### src/rtl/lut_eval_pkg.sv
// Shared types and constants for the serially reconfigurable LUT evaluator.
package lut_eval_pkg;

  // Controller modes: evaluating inputs, or shifting in a new truth table
  typedef enum logic {
    RUN  = 1'b0,
    LOAD = 1'b1
  } state_t;

  // Power-on truth table for the 3-input configuration
  localparam logic [7:0] DEFAULT_RESET_TT = 8'hA0;

endpackage

### src/rtl/lut_out_stage.sv
// Output register with valid/ready handshake for the LUT evaluator.
// The upstream side only opens while the controller is evaluating and no
// configuration bit is being presented.
module lut_out_stage (
  input  logic clk,
  input  logic rst,
  input  logic run_open,
  input  logic in_valid,
  input  logic lut_bit,
  input  logic out_ready,
  output logic in_ready,
  output logic accept,
  output logic out,
  output logic out_valid
);

  assign in_ready = run_open && (!out_valid || out_ready);
  assign accept   = in_valid && in_ready;

  // Capture a new result on accept, drop valid once consumed, otherwise hold
  always_ff @(posedge clk or posedge rst) begin
    if (rst) begin
      out       <= 1'b0;
      out_valid <= 1'b0;
    end else if (accept) begin
      out       <= lut_bit;
      out_valid <= 1'b1;
    end else if (out_ready) begin
      out_valid <= 1'b0;
    end
  end

endmodule

### src/rtl/lut_eval_seq.sv
// Reconfigurable N_IN-input lookup table. A new table arrives serially
// (entry 0 first) into a shadow register and is committed in one step, so a
// half-loaded table is never used. Results leave through a registered
// valid/ready stage.
module lut_eval_seq
  import lut_eval_pkg::*;
#(
  parameter int                   N_IN     = 3,
  parameter logic [2**N_IN-1:0]   RESET_TT = DEFAULT_RESET_TT,
  parameter int                   CNT_W    = 16
) (
  input  logic             clk,
  input  logic             rst,
  input  logic             cfg_valid,
  input  logic             cfg_bit,
  output logic             cfg_done,
  input  logic             in_valid,
  output logic             in_ready,
  input  logic [N_IN-1:0]  in_bits,
  output logic             out_valid,
  input  logic             out_ready,
  output logic             out,
  output logic [CNT_W-1:0] eval_count
);

  localparam int TT_W = 2**N_IN;
  localparam int BC_W = $clog2(TT_W) + 1;
  localparam logic [BC_W-1:0]  LAST_IDX = BC_W'(TT_W - 1);
  localparam logic [CNT_W-1:0] CNT_MAX  = '1;

  state_t            state;
  logic [TT_W-1:0]   active_tt;
  logic [TT_W-1:0]   shadow;
  logic [TT_W-1:0]   shadow_next;
  logic [BC_W-1:0]   bit_cnt;
  logic              run_open;
  logic              lut_bit;
  logic              accept;

  // Bits enter at the top and walk down, so after a full load entry 0 sits at bit 0
  assign shadow_next = {cfg_bit, shadow[TT_W-1:1]};
  assign run_open    = (state == RUN) && !cfg_valid;
  assign lut_bit     = active_tt[in_bits];

  // Load controller: collect config bits, commit the full table atomically
  always_ff @(posedge clk or posedge rst) begin
    if (rst) begin
      state     <= RUN;
      active_tt <= RESET_TT;
      shadow    <= '0;
      bit_cnt   <= '0;
      cfg_done  <= 1'b0;
    end else begin
      cfg_done <= 1'b0;
      case (state)
        RUN: begin
          if (cfg_valid) begin
            shadow  <= shadow_next;
            bit_cnt <= BC_W'(1);
            state   <= LOAD;
          end
        end
        LOAD: begin
          if (cfg_valid) begin
            shadow <= shadow_next;
            if (bit_cnt == LAST_IDX) begin
              active_tt <= shadow_next;
              bit_cnt   <= '0;
              cfg_done  <= 1'b1;
              state     <= RUN;
            end else begin
              bit_cnt <= bit_cnt + 1'b1;
            end
          end
        end
        default: state <= RUN;
      endcase
    end
  end

  // Count accepted evaluations, sticking at the maximum instead of wrapping
  always_ff @(posedge clk or posedge rst) begin
    if (rst) begin
      eval_count <= '0;
    end else if (accept && (eval_count != CNT_MAX)) begin
      eval_count <= eval_count + 1'b1;
    end
  end

  lut_out_stage u_out_stage (
    .clk       (clk),
    .rst       (rst),
    .run_open  (run_open),
    .in_valid  (in_valid),
    .lut_bit   (lut_bit),
    .out_ready (out_ready),
    .in_ready  (in_ready),
    .accept    (accept),
    .out       (out),
    .out_valid (out_valid)
  );

endmodule

### config.mk
export PLATFORM = ihp-sg13g2
export DESIGN_NAME = lut_eval_seq
export DESIGN_NICKNAME = d
export VERILOG_FILES = /design/src/rtl/lut_eval_pkg.sv /design/src/rtl/lut_out_stage.sv /design/src/rtl/lut_eval_seq.sv
export SDC_FILE = /design/constraint.sdc
export NUM_CORES = 1
export LEC_CHECK = 0
export ABC_AREA = 1
export BUFFER_PORTS_ARGS = -buffer_cell sg13g2_buf_2
export CORE_MARGIN = 20
export CORE_UTILIZATION = 56
export DETAILED_ROUTE_END_ITERATION = 8
export GPL_TIMING_DRIVEN = 0
export PLACE_DENSITY = 0.91
export SLEW_MARGIN = 20
export SYNTH_ARGS = -nofsm -noshare
export SYNTH_HDL_FRONTEND = slang
export SYNTH_SLANG_ARGS = --single-unit
### constraint.sdc
create_clock -name clk -period 1.8 [get_ports clk]
set_input_delay 0.18 -clock clk [delete_from_list [all_inputs] [get_ports clk]]
set_output_delay 0.18 -clock clk [all_outputs]
set_load 0.005 [all_outputs]
==> load_flow_metrics.sql, run 1 <==
INSERT INTO impl_metrics (metric_group, metric, value, unit) VALUES
('setup_path', 'worstRegToRegCells', '12', ''),
('setup_path', 'worst_path_most_repeated_cell', 'nor3_2', ''),
('yosys', 'synth_comb_area_leader', 'simple AND/OR/NAND/NOR gates', ''),
('floorplanning', 'start_util', '60.84', '%'),
('setup_path', 'worstReg2RegStart', 'eval_count[0]', ''),
('timing', 'finClkSkew', '0.003265', 'ns'),
('floorplanning', 'area_of_the_die', '13840', 'sq um'),
('route', 'drt.antenna.violating_nets', '0', ''),
('cells_and_area', 'area_delta_synth_final', '16.71', '%'),
('route', 'routed_wire_length_per_instance', '22.77', 'um'),
('floorplanning', 'die_y', '117.7', 'um'),
('timing', 'timing_worst_slew_pin_value', '0.2612', 'ns'),
('yosys', 'synth.ff_latch_count', '39', ''),
('cells_and_area', 'layout-drive-gt1-share', '22.26', '%'),
('timing', 'fanout_violations', '0', ''),
('floorplanning', 'fp.dieW', '117.7', 'um'),
('global_route', 'gr-total-overflow', '0', ''),
('hold_path', 'holdPathEnd', 'active_tt[7]', ''),
('timing', 'slew_violations', '0', ''),
('yosys', 'seq_area_frac_synth', '56.58', '%'),
('yosys', 'syn_avg_cell_area', '15.78', 'sq um'),
('setup_path', 'regToRegEndpoint', 'eval_count[0]', ''),
('route', 'number_of_drc_violations_after_detailed_routing_iteration_0', '89', ''),
('yosys', 'area_of_the_mapped_netlist', '3377', 'sq um'),
('route', 'routed-via-count', '1612', ''),
('cells_and_area', 'postLayoutCoreUtil', '71.00', '%'),
('setup_path', 'worst_path_dominant_cell_family', 'simple AND/OR/NAND/NOR gates', ''),
('setup_path', 'crit_path_kind', 'reg2reg', ''),
('floorplanning', 'tap-cell-count', '0', ''),
('yosys', 'synthesis.yosys.warnings', '1', ''),
('setup_path', 'critPathBufInv', '3', ''),
('power', 'design_power_total', '2.221', 'mW'),
('setup_path', 'timing.critical_path.depth', '12', ''),
('place', 'post-dp-hpwl', '4631', 'um'),
('yosys', 'synth_compound_area_share', '8.060', '%'),
('setup_path', 'worstPathCellList', 'nand2_2 -> nor3_2 -> nand4_1 -> nor3_2 -> nand4_1 -> buf_2 -> nor3_2 -> nand3_1 -> buf_4 -> buf_2 -> nand3_1 -> nand2_1', ''),
('yosys', 'synth_nets', '223', ''),
('route', 'wirelength', '6240', 'um'),
('power', 'powerDensity', '563.6', 'nW/um^2'),
('timing', 'portion_of_the_clock_cycle_consumed_by_the_worst_path_in_the_final_layout', '94.13', '%'),
('setup_path', 'arrival', '1.79', 'ns'),
('global_route', 'grt_util_all_layers', '6.289', '%'),
('run_status', 'run_status', 'finished clean', ''),
('flow_run', 'timing.max_cap.violations', '0', ''),
('yosys', 'post_synth_mux_area_share', '0', '%'),
('place', 'gp_congestion', '0.4833', ''),
('cells_and_area', 'design.final.nets', '284', ''),
('route', 'drtPass1Iterations', '4', ''),
('place', 'io_buffer_count', '27', ''),
('setup_path', 'setup.worst_path.end_class', 'flip-flop', ''),
('yosys', 'post_synthesis_simple_gate_area_fraction', '26.87', '%'),
('setup_path', 'critical_path.max_stage_delay', '0.22', 'ns'),
('cells_and_area', 'mostFrequentLayoutCell', 'dfrbpq_1', ''),
('yosys', 'post_synth_num_cell_types', '20', ''),
('route', 'vias_per_cell', '5.883', ''),
('yosys', 'synthXorXnorAreaFrac', '2.149', '%'),
('global_route', 'grt_start_max_net_pins', '9', ''),
('hold_path', 'holdPathStages', '2', ''),
('setup_path', 'cp_slowest_cell', 'dfrbpq_2', ''),
('clock_network', 'cts-root-buf', 'buf_4', ''),
('timing', 'maxSlewHeadroom', '89.58', '%'),
('setup_path', 'crit_fanout', '8', ''),
('setup_path', 'worst_setup_sp_type', 'flip-flop', ''),
('yosys', 'synth_cells', '214', ''),
('cells_and_area', 'finalNonFillerCells', '274', ''),
('timing', 'final_hold_violation_count', '0', ''),
('cells_and_area', 'nFillCells', '233', ''),
('route', 'remaining_drc_errors', '0', ''),
('global_route', 'global_route_wire_length_before_repair', '9676', 'um'),
('hold_path', 'worst_hold_startpoint', 'cfg_bit', ''),
('timing', 'period_minus_slack', '1.694', 'ns');
[repair_timing]
item	in CTS	in global routing
hold buffers	0	0
endpoints found under the setup margin	11	14
resized for setup	0	5
setup buffers	7	3
pin swaps	2	3
endpoints found under the hold margin	0	0
[state kept, by name, summed over array words and instances (netlist names)]
name / cells
shadow: 7
active_tt: 8
u_out_stage.out_valid: 1
bit_cnt: 4
eval_count: 16
u_out_stage.out: 1
cfg_done: 1
state: 1
[cells in the mapped netlist (all sizes together)]
cell type	n	area, sq um
nand4	2	21.77
nor2b	3	27.22
nand2b	1	9.072
a21oi	20	181.4
nor3	12	130.6
nor4	1	10.89
inv	28	156.0
xor2	3	43.55
dfrbpq	39	1911
xnor2	2	29.03
buf	6	58.06
o21ai	10	90.72
nand2	48	391.9
nor2	21	152.4
nand3	17	154.2
or2	1	9.072
[where the power goes]
group / switching, mW / internal (mW)
clock: 0.187 / 0.185
combinational: 0.190 / 0.135
sequential: 0.0844 / 1.44
total: 0.461 / 1.76
[worst max path at each step]
stage / start / end / slack, ns
CTS: eval_count[0] / eval_count[3] / 0.01
global placement: eval_count[0] / eval_count[2] / 0.06
finish: eval_count[0] / eval_count[0] / 0.11
floorplan: eval_count[0] / eval_count[3] / 0.27
global route: eval_count[0] / eval_count[0] / -0.02
detailed placement: eval_count[0] / eval_count[8] / -0.15
[metrics by stage]
| stage | worst slack (ns) | cell area [sq um] | hold slack, ns |
|---|---|---|---|
| 2_1_floorplan | 0.2743 | 3377 | 0.2463 |
| 3_3_place_gp | 0.05591 | 3622 | 0.2579 |
| 3_5_place_dp | -0.1485 | 3716 | 0.2694 |
| 4_1_cts | 0.009841 | 3903 | 0.1168 |
| 5_1_grt | -0.01971 | 3941 | 0.1165 |
| 6_report | 0.1056 | 3941 | 0.1202 |
[area by class of cell]
cell class / count / area (sq um) / area share, %
Sequential cell: 39 / 1914 / 48.57
Clock inverter: 1 / 5.443 / 0.1381
Timing Repair Buffer: 50 / 417.3 / 10.59
Buffer: 6 / 58.06 / 1.473
Inverter: 28 / 156.0 / 3.959
Clock buffer: 9 / 130.6 / 3.315
Multi-Input combinational cell: 141 / 1259 / 31.95
[cell families (layout without fill, tap and decap cells)]
| family | after synthesis | in the layout |
|---|---|---|
| AND/OR/NAND/NOR | 106 | 106 |
| flip-flops | 39 | 39 |
| XOR/XNOR | 5 | 5 |
| buffers and inverters | 34 | 94 |
| AO/OA/AOI/OAI | 30 | 30 |
[worst register-to-register path: cells and delay by family (launching register included)]
kind	cells	stage delay [ns]
buffers and inverters	3	0.35
AND/OR/NAND/NOR	9	1.01
flip-flops	1	0.22
[routing by layer]
| metal | global-route usage, % | wire length, um | vias up |
|---|---|---|---|
| Metal4 | 0.2397 | 311 | 2 |
| Metal2 | 16.20 | 3266 | 710 |
| Metal5 | 0 | 12 | - |
| Metal1 | - | - | 837 |
| Metal3 | 9.588 | 2651 | 63 |
(Power assumes the default switching activity.)
==> run 2, diff against run 1 <==
Settings changed: PLACE_DENSITY 0.91 to unset, PLACE_DENSITY_LB_ADDON set to 0.05.
==> run 2 against run 1 <==
Against the previous run: clock-buffer cell count unchanged; flip-flop and latch count did not move; worst setup slack got worse by 0.012 ns; utilization fell by 0.78 points; worst hold slack got worse by 0.019 ns; clock skew down 0.00055 ns; final cell count is 2.2% lower; clock power up 1%; routed wire length up 1.5%; cell area shrank 1.1%; sequential power about the same; critical endpoint is now eval_count[5]; largest power group unchanged; highest routed layer is now Metal4.
==> load_flow_metrics.sql, run 2 (same netlist as run 1, synthesis figures left out) <==
INSERT INTO impl_metrics (metric_group, metric, value, unit) VALUES
('cells_and_area', 'mostFrequentLayoutCells', '36 x nand2_1, 36 x dfrbpq_1, 29 x buf_2, 27 x inv_1, 21 x nor2_1', ''),
('global_route', 'global_route_wire_length_before_repair', '10290', 'um'),
('route', 'routed_wire_length_per_instance', '23.62', 'um'),
('power', 'total_leakage_power', '121.6', 'nW'),
('floorplanning', 'start_util', '60.84', '%'),
('setup_path', 'worstRegToRegCells', '12', ''),
('setup_path', 'reg2reg_slack', '0.09', 'ns'),
('timing', 'timing_worst_slew_pin_value', '0.2486', 'ns'),
('cells_and_area', 'nFillCells', '275', ''),
('setup_path', 'worst_setup_sp_type', 'flip-flop', ''),
('timing', 'fmaxAchievable', '586.1', 'MHz'),
('cells_and_area', 'largest-register', 'eval_count', ''),
('global_route', 'gr-total-overflow', '0', ''),
('power', 'peakVddDrop', '7.813', 'mV'),
('floorplanning', 'area_of_the_die', '13840', 'sq um'),
('timing', 'fanout_violations', '0', ''),
('route', 'routed-via-count', '1574', ''),
('cells_and_area', 'design.final.nets', '278', ''),
('floorplanning', 'rows', '19', ''),
('clock_network', 'clockBufferDepth', '2', ''),
('clock_network', 'tritoncts_num_sinks', '39', ''),
('global_route', 'grt_start_max_net_pins', '9', ''),
('global_route', 'grt_antenna_before_repair', '0', ''),
('cells_and_area', 'postLayoutCoreUtil', '70.22', '%'),
('cells_and_area', 'antenna-diode-count', '0', ''),
('timing', 'period_minus_slack', '1.706', 'ns'),
('clock_network', 'cts_made_buffers', '9', ''),
('timing', 'setup_ws', '0.09372', 'ns'),
('setup_path', 'critical_path.max_stage_delay', '0.22', 'ns'),
('cells_and_area', 'final_design_area_no_fill', '3897', 'sq um'),
('timing', 'final-setup-viol-count', '0', ''),
('setup_path', 'worst_path_dominant_cell_family', 'simple AND/OR/NAND/NOR gates', ''),
('setup_path', 'critical_path_required', '1.90', 'ns'),
('clock_network', 'cts-root-buf', 'buf_4', ''),
('place', 'post-dp-hpwl', '4849', 'um'),
('place', 'postPlaceCellArea', '3723', 'sq um'),
('flow_run', 'timing.max_cap.violations', '0', ''),
('cells_and_area', 'largestRegisters', 'eval_count: 16 flops, active_tt: 8 flops, shadow: 7 flops', ''),
('global_route', 'grt_util_all_layers', '6.650', '%'),
('setup_path', 'worstReg2RegStart', 'eval_count[0]', ''),
('setup_path', 'regToRegEndpoint', 'eval_count[5]', ''),
('clock_network', 'htree_levels', '3', ''),
('setup_path', 'cp_slowest_cell', 'dfrbpq_2', ''),
('cells_and_area', 'area_delta_synth_final', '15.42', '%'),
('power', 'design_power_total', '2.219', 'mW'),
('cells_and_area', 'largest_reg_flops', '16', ''),
('timing', 'slew_violations', '0', ''),
('setup_path', 'worst_path_most_repeated_cell', 'nor3_2', ''),
('setup_path', 'crit_fanout', '8', ''),
('power', 'powerDensity', '569.4', 'nW/um^2'),
('setup_path', 'critPathBufInv', '3', ''),
('hold_path', 'type_of_the_tightest_min_delay_check', 'in2reg', ''),
('run_status', 'run_status', 'finished clean', ''),
('clock_network', 'clk_latency', '0.22', 'ns'),
('setup_path', 'arrival', '1.81', 'ns'),
('floorplanning', 'tap-cell-count', '0', ''),
('timing', 'portion_of_the_clock_cycle_consumed_by_the_worst_path_in_the_final_layout', '94.79', '%'),
('clock_network', 'tritoncts_clock_tree', 'done', ''),
('place', 'gp_congestion', '0.4972', ''),
('floorplanning', 'die_y', '117.7', 'um'),
('place', 'io_buffer_count', '27', ''),
('timing', 'setup_tns', '0', 'ns'),
('setup_path', 'crit_path_kind', 'reg2reg', ''),
('place', 'placement.setup.worst_slack', '-0.1431', 'ns'),
('setup_path', 'timing.critical_path.depth', '12', ''),
('timing', 'fin_hold_ws', '0.1016', 'ns'),
('route', 'remaining_drc_errors', '0', ''),
('clock_network', 'cts_hold_buf', '0', ''),
('floorplanning', 'fp.dieW', '117.7', 'um'),
('route', 'drtPass1Iterations', '4', ''),
('route', 'vias_per_cell', '5.873', ''),
('global_route', 'grt_pass1_vias', '1626', ''),
('floorplanning', 'boundaryPins', '29', ''),
('setup_path', 'endpoint', 'eval_count[5]', ''),
('timing', 'finClkSkew', '0.002711', 'ns'),
('route', 'wirelength', '6331', 'um'),
('cells_and_area', 'finalNonFillerCells', '268', ''),
('clock_network', 'cts.clk_slew.worst_paths', '0.04', 'ns'),
('route', 'drt.antenna.violating_nets', '0', ''),
('setup_path', 'setup.worst_path.end_class', 'flip-flop', ''),
('route', 'number_of_drc_violations_after_detailed_routing_iteration_0', '72', ''),
('setup_path', 'crit_path_start', 'eval_count[0]', ''),
('setup_path', 'worstPathCellList', 'nand2_2 -> nor3_2 -> nand4_1 -> nor3_2 -> nand4_1 -> buf_2 -> nor3_2 -> nand3_1 -> buf_4 -> buf_2 -> nand3_1 -> nand2_1', ''),
('floorplanning', 'fp.coreArea', '5550', 'sq um'),
('timing', 'maxSlewHeadroom', '90.09', '%'),
('cells_and_area', 'layout-drive-gt1-share', '22.76', '%'),
('timing', 'final_hold_violation_count', '0', ''),
('place', 'post-place-cells', '255', '');
==> run 2: cell count changes in the layout (fill, tap and decap cells not counted), sizes merged <==
cell  delta
buf      -6
==> run 2: area by class of cell <==
cell class | instances | area, sq um | share of cell area, %
Buffer | 6 | 58.06 | 1.490
Clock buffer | 9 | 130.6 | 3.352
Clock inverter | 1 | 5.443 | 0.1397
Inverter | 28 | 156.0 | 4.004
Multi-Input combinational cell | 141 | 1252 | 32.12
Sequential cell | 39 | 1916 | 49.16
Timing Repair Buffer | 44 | 379.2 | 9.730
==> run 2: worst min-delay path by stage <==
stage	slack, ns	start	to	cells after the start
3_5_place_dp	0.27	bit_cnt[3]	bit_cnt[3]	2
3_3_place_gp	0.26	bit_cnt[3]	bit_cnt[3]	2
2_1_floorplan	0.25	bit_cnt[3]	bit_cnt[3]	2
5_1_grt	0.10	cfg_bit	active_tt[7]	2
4_1_cts	0.1	cfg_bit	active_tt[7]	2
6_report	0.10	cfg_bit	active_tt[7]	2
==> run 2: layer usage <==
metal	part of all wire [%]	up-vias	wire length [um]	global-route usage [%]
Metal1	-	828	-	-
Metal2	55	699	3470	17.64
Metal3	42	47	2640	9.948
Metal4	3.5	0	220	0
Metal5	0	-	0	0
==> run 2: repair_timing <==
item	in CTS	in global routing
resized for setup	1	5
cloned	0	0
setup endpoints to repair	12	12
setup buffers	2	1
pin swaps	2	3
==> run 2: power by group <==
part           total, mW  internal [mW]  switching, mW
combinational      0.318          0.135          0.183
clock              0.377          0.185          0.192
sequential          1.52           1.44         0.0825
total               2.22           1.76          0.457
==> run 3, diff against run 2 <==
Settings changed: ABC_AREA 1 to unset, CORE_UTILIZATION 56 to 55.
==> run 3 against run 2 <==
Against the previous run: die area decreased by 5.3%; clock skew up 0.0016 ns; worst setup slack improved by 0.35 ns; sequential power rose by 3%; routed wire length shrank 22%; non-clock buffer count fell by 9; highest routed layer unchanged; via count is 25% lower; synthesized cell count down 31%.
==> load_flow_metrics.sql, run 3 <==
INSERT INTO impl_metrics (metric_group, metric, value, unit) VALUES
('yosys', 'library_cell_with_the_highest_instance_count_after_synthesis', 'dfrbpq_1', ''),
('setup_path', 'critical_path_required', '1.90', 'ns'),
('yosys', 'syn_avg_cell_area', '20.76', 'sq um'),
('setup_path', 'crit_fanout', '8', ''),
('floorplanning', 'area_of_the_die', '13110', 'sq um'),
('floorplanning', 'boundaryPins', '29', ''),
('timing', 'period_minus_slack', '1.357', 'ns'),
('setup_path', 'arrival', '1.46', 'ns'),
('timing', 'portion_of_the_clock_cycle_consumed_by_the_worst_path_in_the_final_layout', '75.41', '%'),
('setup_path', 'crit_path_kind', 'reg2reg', ''),
('yosys', 'synth.ff_latch_count', '39', ''),
('floorplanning', 'fp.coreArea', '5030', 'sq um'),
('yosys', 'synth.top_cell.area_share', '62.60', '%'),
('cells_and_area', 'mostFrequentLayoutCell', 'dfrbpq_1', ''),
('global_route', 'gr-total-overflow', '0', ''),
('setup_path', 'worstPathCellList', 'nor2_1 -> nand3_1 -> buf_1 -> buf_1 -> nor4_2 -> nand3_1 -> xnor2_1', ''),
('setup_path', 'critical_path.max_stage_delay', '0.22', 'ns'),
('global_route', 'grt_util_all_layers', '5.802', '%'),
('clock_network', 'cts_hold_buf', '0', ''),
('run_status', 'run_status', 'finished clean', ''),
('cells_and_area', 'antenna-diode-count', '0', ''),
('yosys', 'area_of_the_mapped_netlist', '3052', 'sq um'),
('global_route', 'global_route_wire_length_before_repair', '8172', 'um'),
('clock_network', 'cts.clk_slew.worst_paths', '0.04', 'ns'),
('yosys', 'synth_nets', '156', ''),
('timing', 'fmaxAchievable', '736.7', 'MHz'),
('floorplanning', 'rows', '18', ''),
('route', 'routed-via-count', '1187', ''),
('yosys', 'post-synth-top-area-cell', 'dfrbpq_1', ''),
('yosys', 'yosys_most_used_dff', 'dfrbpq_1', ''),
('clock_network', 'htree_levels', '3', ''),
('power', 'total_leakage_power', '117.8', 'nW'),
('place', 'io_buffer_count', '28', ''),
('setup_path', 'worst_path_dominant_cell_family', 'simple AND/OR/NAND/NOR gates', ''),
('flow_run', 'timing.max_cap.violations', '0', ''),
('power', 'design_power_total', '2.252', 'mW'),
('yosys', 'synth_cells', '147', ''),
('setup_path', 'cp_slowest_cell', 'dfrbpq_1', ''),
('power', 'powerDensity', '640.8', 'nW/um^2'),
('timing', 'unrepaired_setup_endpoints_after_global_routing', 'no', ''),
('global_route', 'grt_pass1_vias', '1311', ''),
('route', 'drtPass1Iterations', '3', ''),
('cells_and_area', 'largestRegisters', 'eval_count: 16 flops, active_tt: 8 flops, shadow: 7 flops', ''),
('yosys', 'netlist_top_cells_area', 'dfrbpq_1 63%, mux2_1 7.7%, a21oi_1 3.9%, nor2_1 3.1%, nand2_1 2.6%', ''),
('clock_network', 'clockBufferDepth', '2', ''),
('clock_network', 'tritoncts_num_sinks', '39', ''),
('setup_path', 'critPathBufInv', '2', ''),
('yosys', 'seq_area_frac_synth', '62.60', '%'),
('clock_network', 'tritoncts_clock_tree', 'done', ''),
('route', 'drt.antenna.violating_nets', '0', ''),
('timing', 'slew_violations', '0', ''),
('cells_and_area', 'area_delta_synth_final', '15.16', '%'),
('floorplanning', 'fp.dieW', '114.5', 'um'),
('global_route', 'grt_antenna_before_repair', '0', ''),
('timing', 'final-setup-viol-count', '0', ''),
('timing', 'fin_hold_ws', '0.1619', 'ns'),
('yosys', 'post_synth_num_cell_types', '24', ''),
('yosys', 'netlist_top_cells_count', '39 x dfrbpq_1, 13 x a21oi_1, 13 x mux2_1, 13 x nor2_1', ''),
('cells_and_area', 'largest-register', 'eval_count', ''),
('timing', 'maxSlewHeadroom', '86.44', '%'),
('hold_path', 'type_of_the_tightest_min_delay_check', 'in2reg', ''),
('clock_network', 'cts-root-buf', 'buf_4', ''),
('yosys', 'synthesis.yosys.warnings', '1', ''),
('route', 'remaining_drc_errors', '0', ''),
('timing', 'timing_worst_slew_pin_value', '0.3400', 'ns'),
('route', 'wirelength', '4935', 'um'),
('floorplanning', 'tap-cell-count', '0', ''),
('cells_and_area', 'layout-drive-gt1-share', '20.51', '%'),
('floorplanning', 'die_y', '114.5', 'um'),
('setup_path', 'worst_setup_sp_type', 'flip-flop', ''),
('timing', 'final_hold_violation_count', '0', ''),
('route', 'number_of_drc_violations_after_detailed_routing_iteration_0', '35', ''),
('clock_network', 'post_cts_resized', '0', ''),
('timing', 'finClkSkew', '0.004348', 'ns'),
('cells_and_area', 'postLayoutCoreUtil', '69.88', '%'),
('clock_network', 'clk_latency', '0.22', 'ns'),
('floorplanning', 'start_util', '60.68', '%'),
('global_route', 'grt_start_max_net_pins', '9', ''),
('timing', 'fanout_violations', '0', ''),
('timing', 'setup_tns', '0', 'ns'),
('cells_and_area', 'largest_reg_flops', '16', ''),
('cells_and_area', 'mostFrequentLayoutCells', '39 x dfrbpq_1, 28 x buf_2', ''),
('clock_network', 'cts_made_buffers', '9', ''),
('clock_network', 'cts_setup_buffers', '0', ''),
('place', 'post-dp-hpwl', '3926', 'um'),
('cells_and_area', 'design.final.nets', '205', ''),
('setup_path', 'setup.worst_path.end_class', 'flip-flop', ''),
('route', 'routed_wire_length_per_instance', '25.31', 'um'),
('power', 'peakVddDrop', '5.394', 'mV'),
('route', 'vias_per_cell', '6.087', ''),
('place', 'gp_congestion', '0.5082', '');
[run 3: kinds of logic (layout without fill, tap and decap cells)]
group | Yosys count | after routing | synth area share (%)
AO/OA/AOI/OAI | 22 | 22 | 6.836
XOR/XNOR | 5 | 5 | 2.378
buffers and inverters | 14 | 62 | 2.675
flip-flops | 39 | 39 | 62.60
multiplexers | 16 | 16 | 10.88
AND/OR/NAND/NOR | 51 | 51 | 14.63
[run 3: per-layer routing]
metal | part of all wire (%) | wire length (um) | track usage (%)
Metal2 | 51 | 2528 | 14.01
Metal3 | 48 | 2366 | 9.700
Metal4 | 0.79 | 39 | 0
Metal5 | 0 | 0 | 0
[run 3: through the flow]
stage / area, sq um / worst slack [ns] / cells
3_3_place_gp: 3306 / 0.4715 / 175
2_1_floorplan: 3052 / 0.6559 / 147
4_1_cts: 3514 / 0.4343 / 195
5_1_grt: 3514 / 0.2826 / 195
6_report: 3514 / 0.4427 / 195
3_5_place_dp: 3378 / 0.4109 / 185
[run 3: worst paths after layout]
check	startpoint	end	slack [ns]	depth (start not counted)
max	state	eval_count[13]	0.44	7
min in group asynchronous	rst	u_out_stage.out_valid	0.28	3
min	cfg_bit	shadow[7]	0.16	2
min reg2reg	bit_cnt[3]	bit_cnt[3]	0.29	2
max in group asynchronous	rst	active_tt[6]	0.96	5
max reg2reg	state	eval_count[13]	0.44	7
[run 3: cell type report]
class	count	area, sq um
clock buffer	9	130.6
buffer	3	21.77
timing repair buffer	38	326.6
multi-input combinational	94	1060
fill	220	1515
sequential	39	1911
clock inverter	1	5.443
inverter	11	59.88
[run 3: worst reg2reg max path, stage delays in order (launching register included)]
cell	delay (ns)
dfrbpq_1	0.22
nor2_1	0.12
nand3_1	0.14
buf_1	0.11
buf_1	0.16
nor4_2	0.22
nand3_1	0.15
xnor2_1	0.11
[run 3: where the power goes]
part,switching [mW],internal [mW]
logic,0.135,0.183
registers,0.102,1.46
clock network,0.183,0.185
total,0.420,1.83
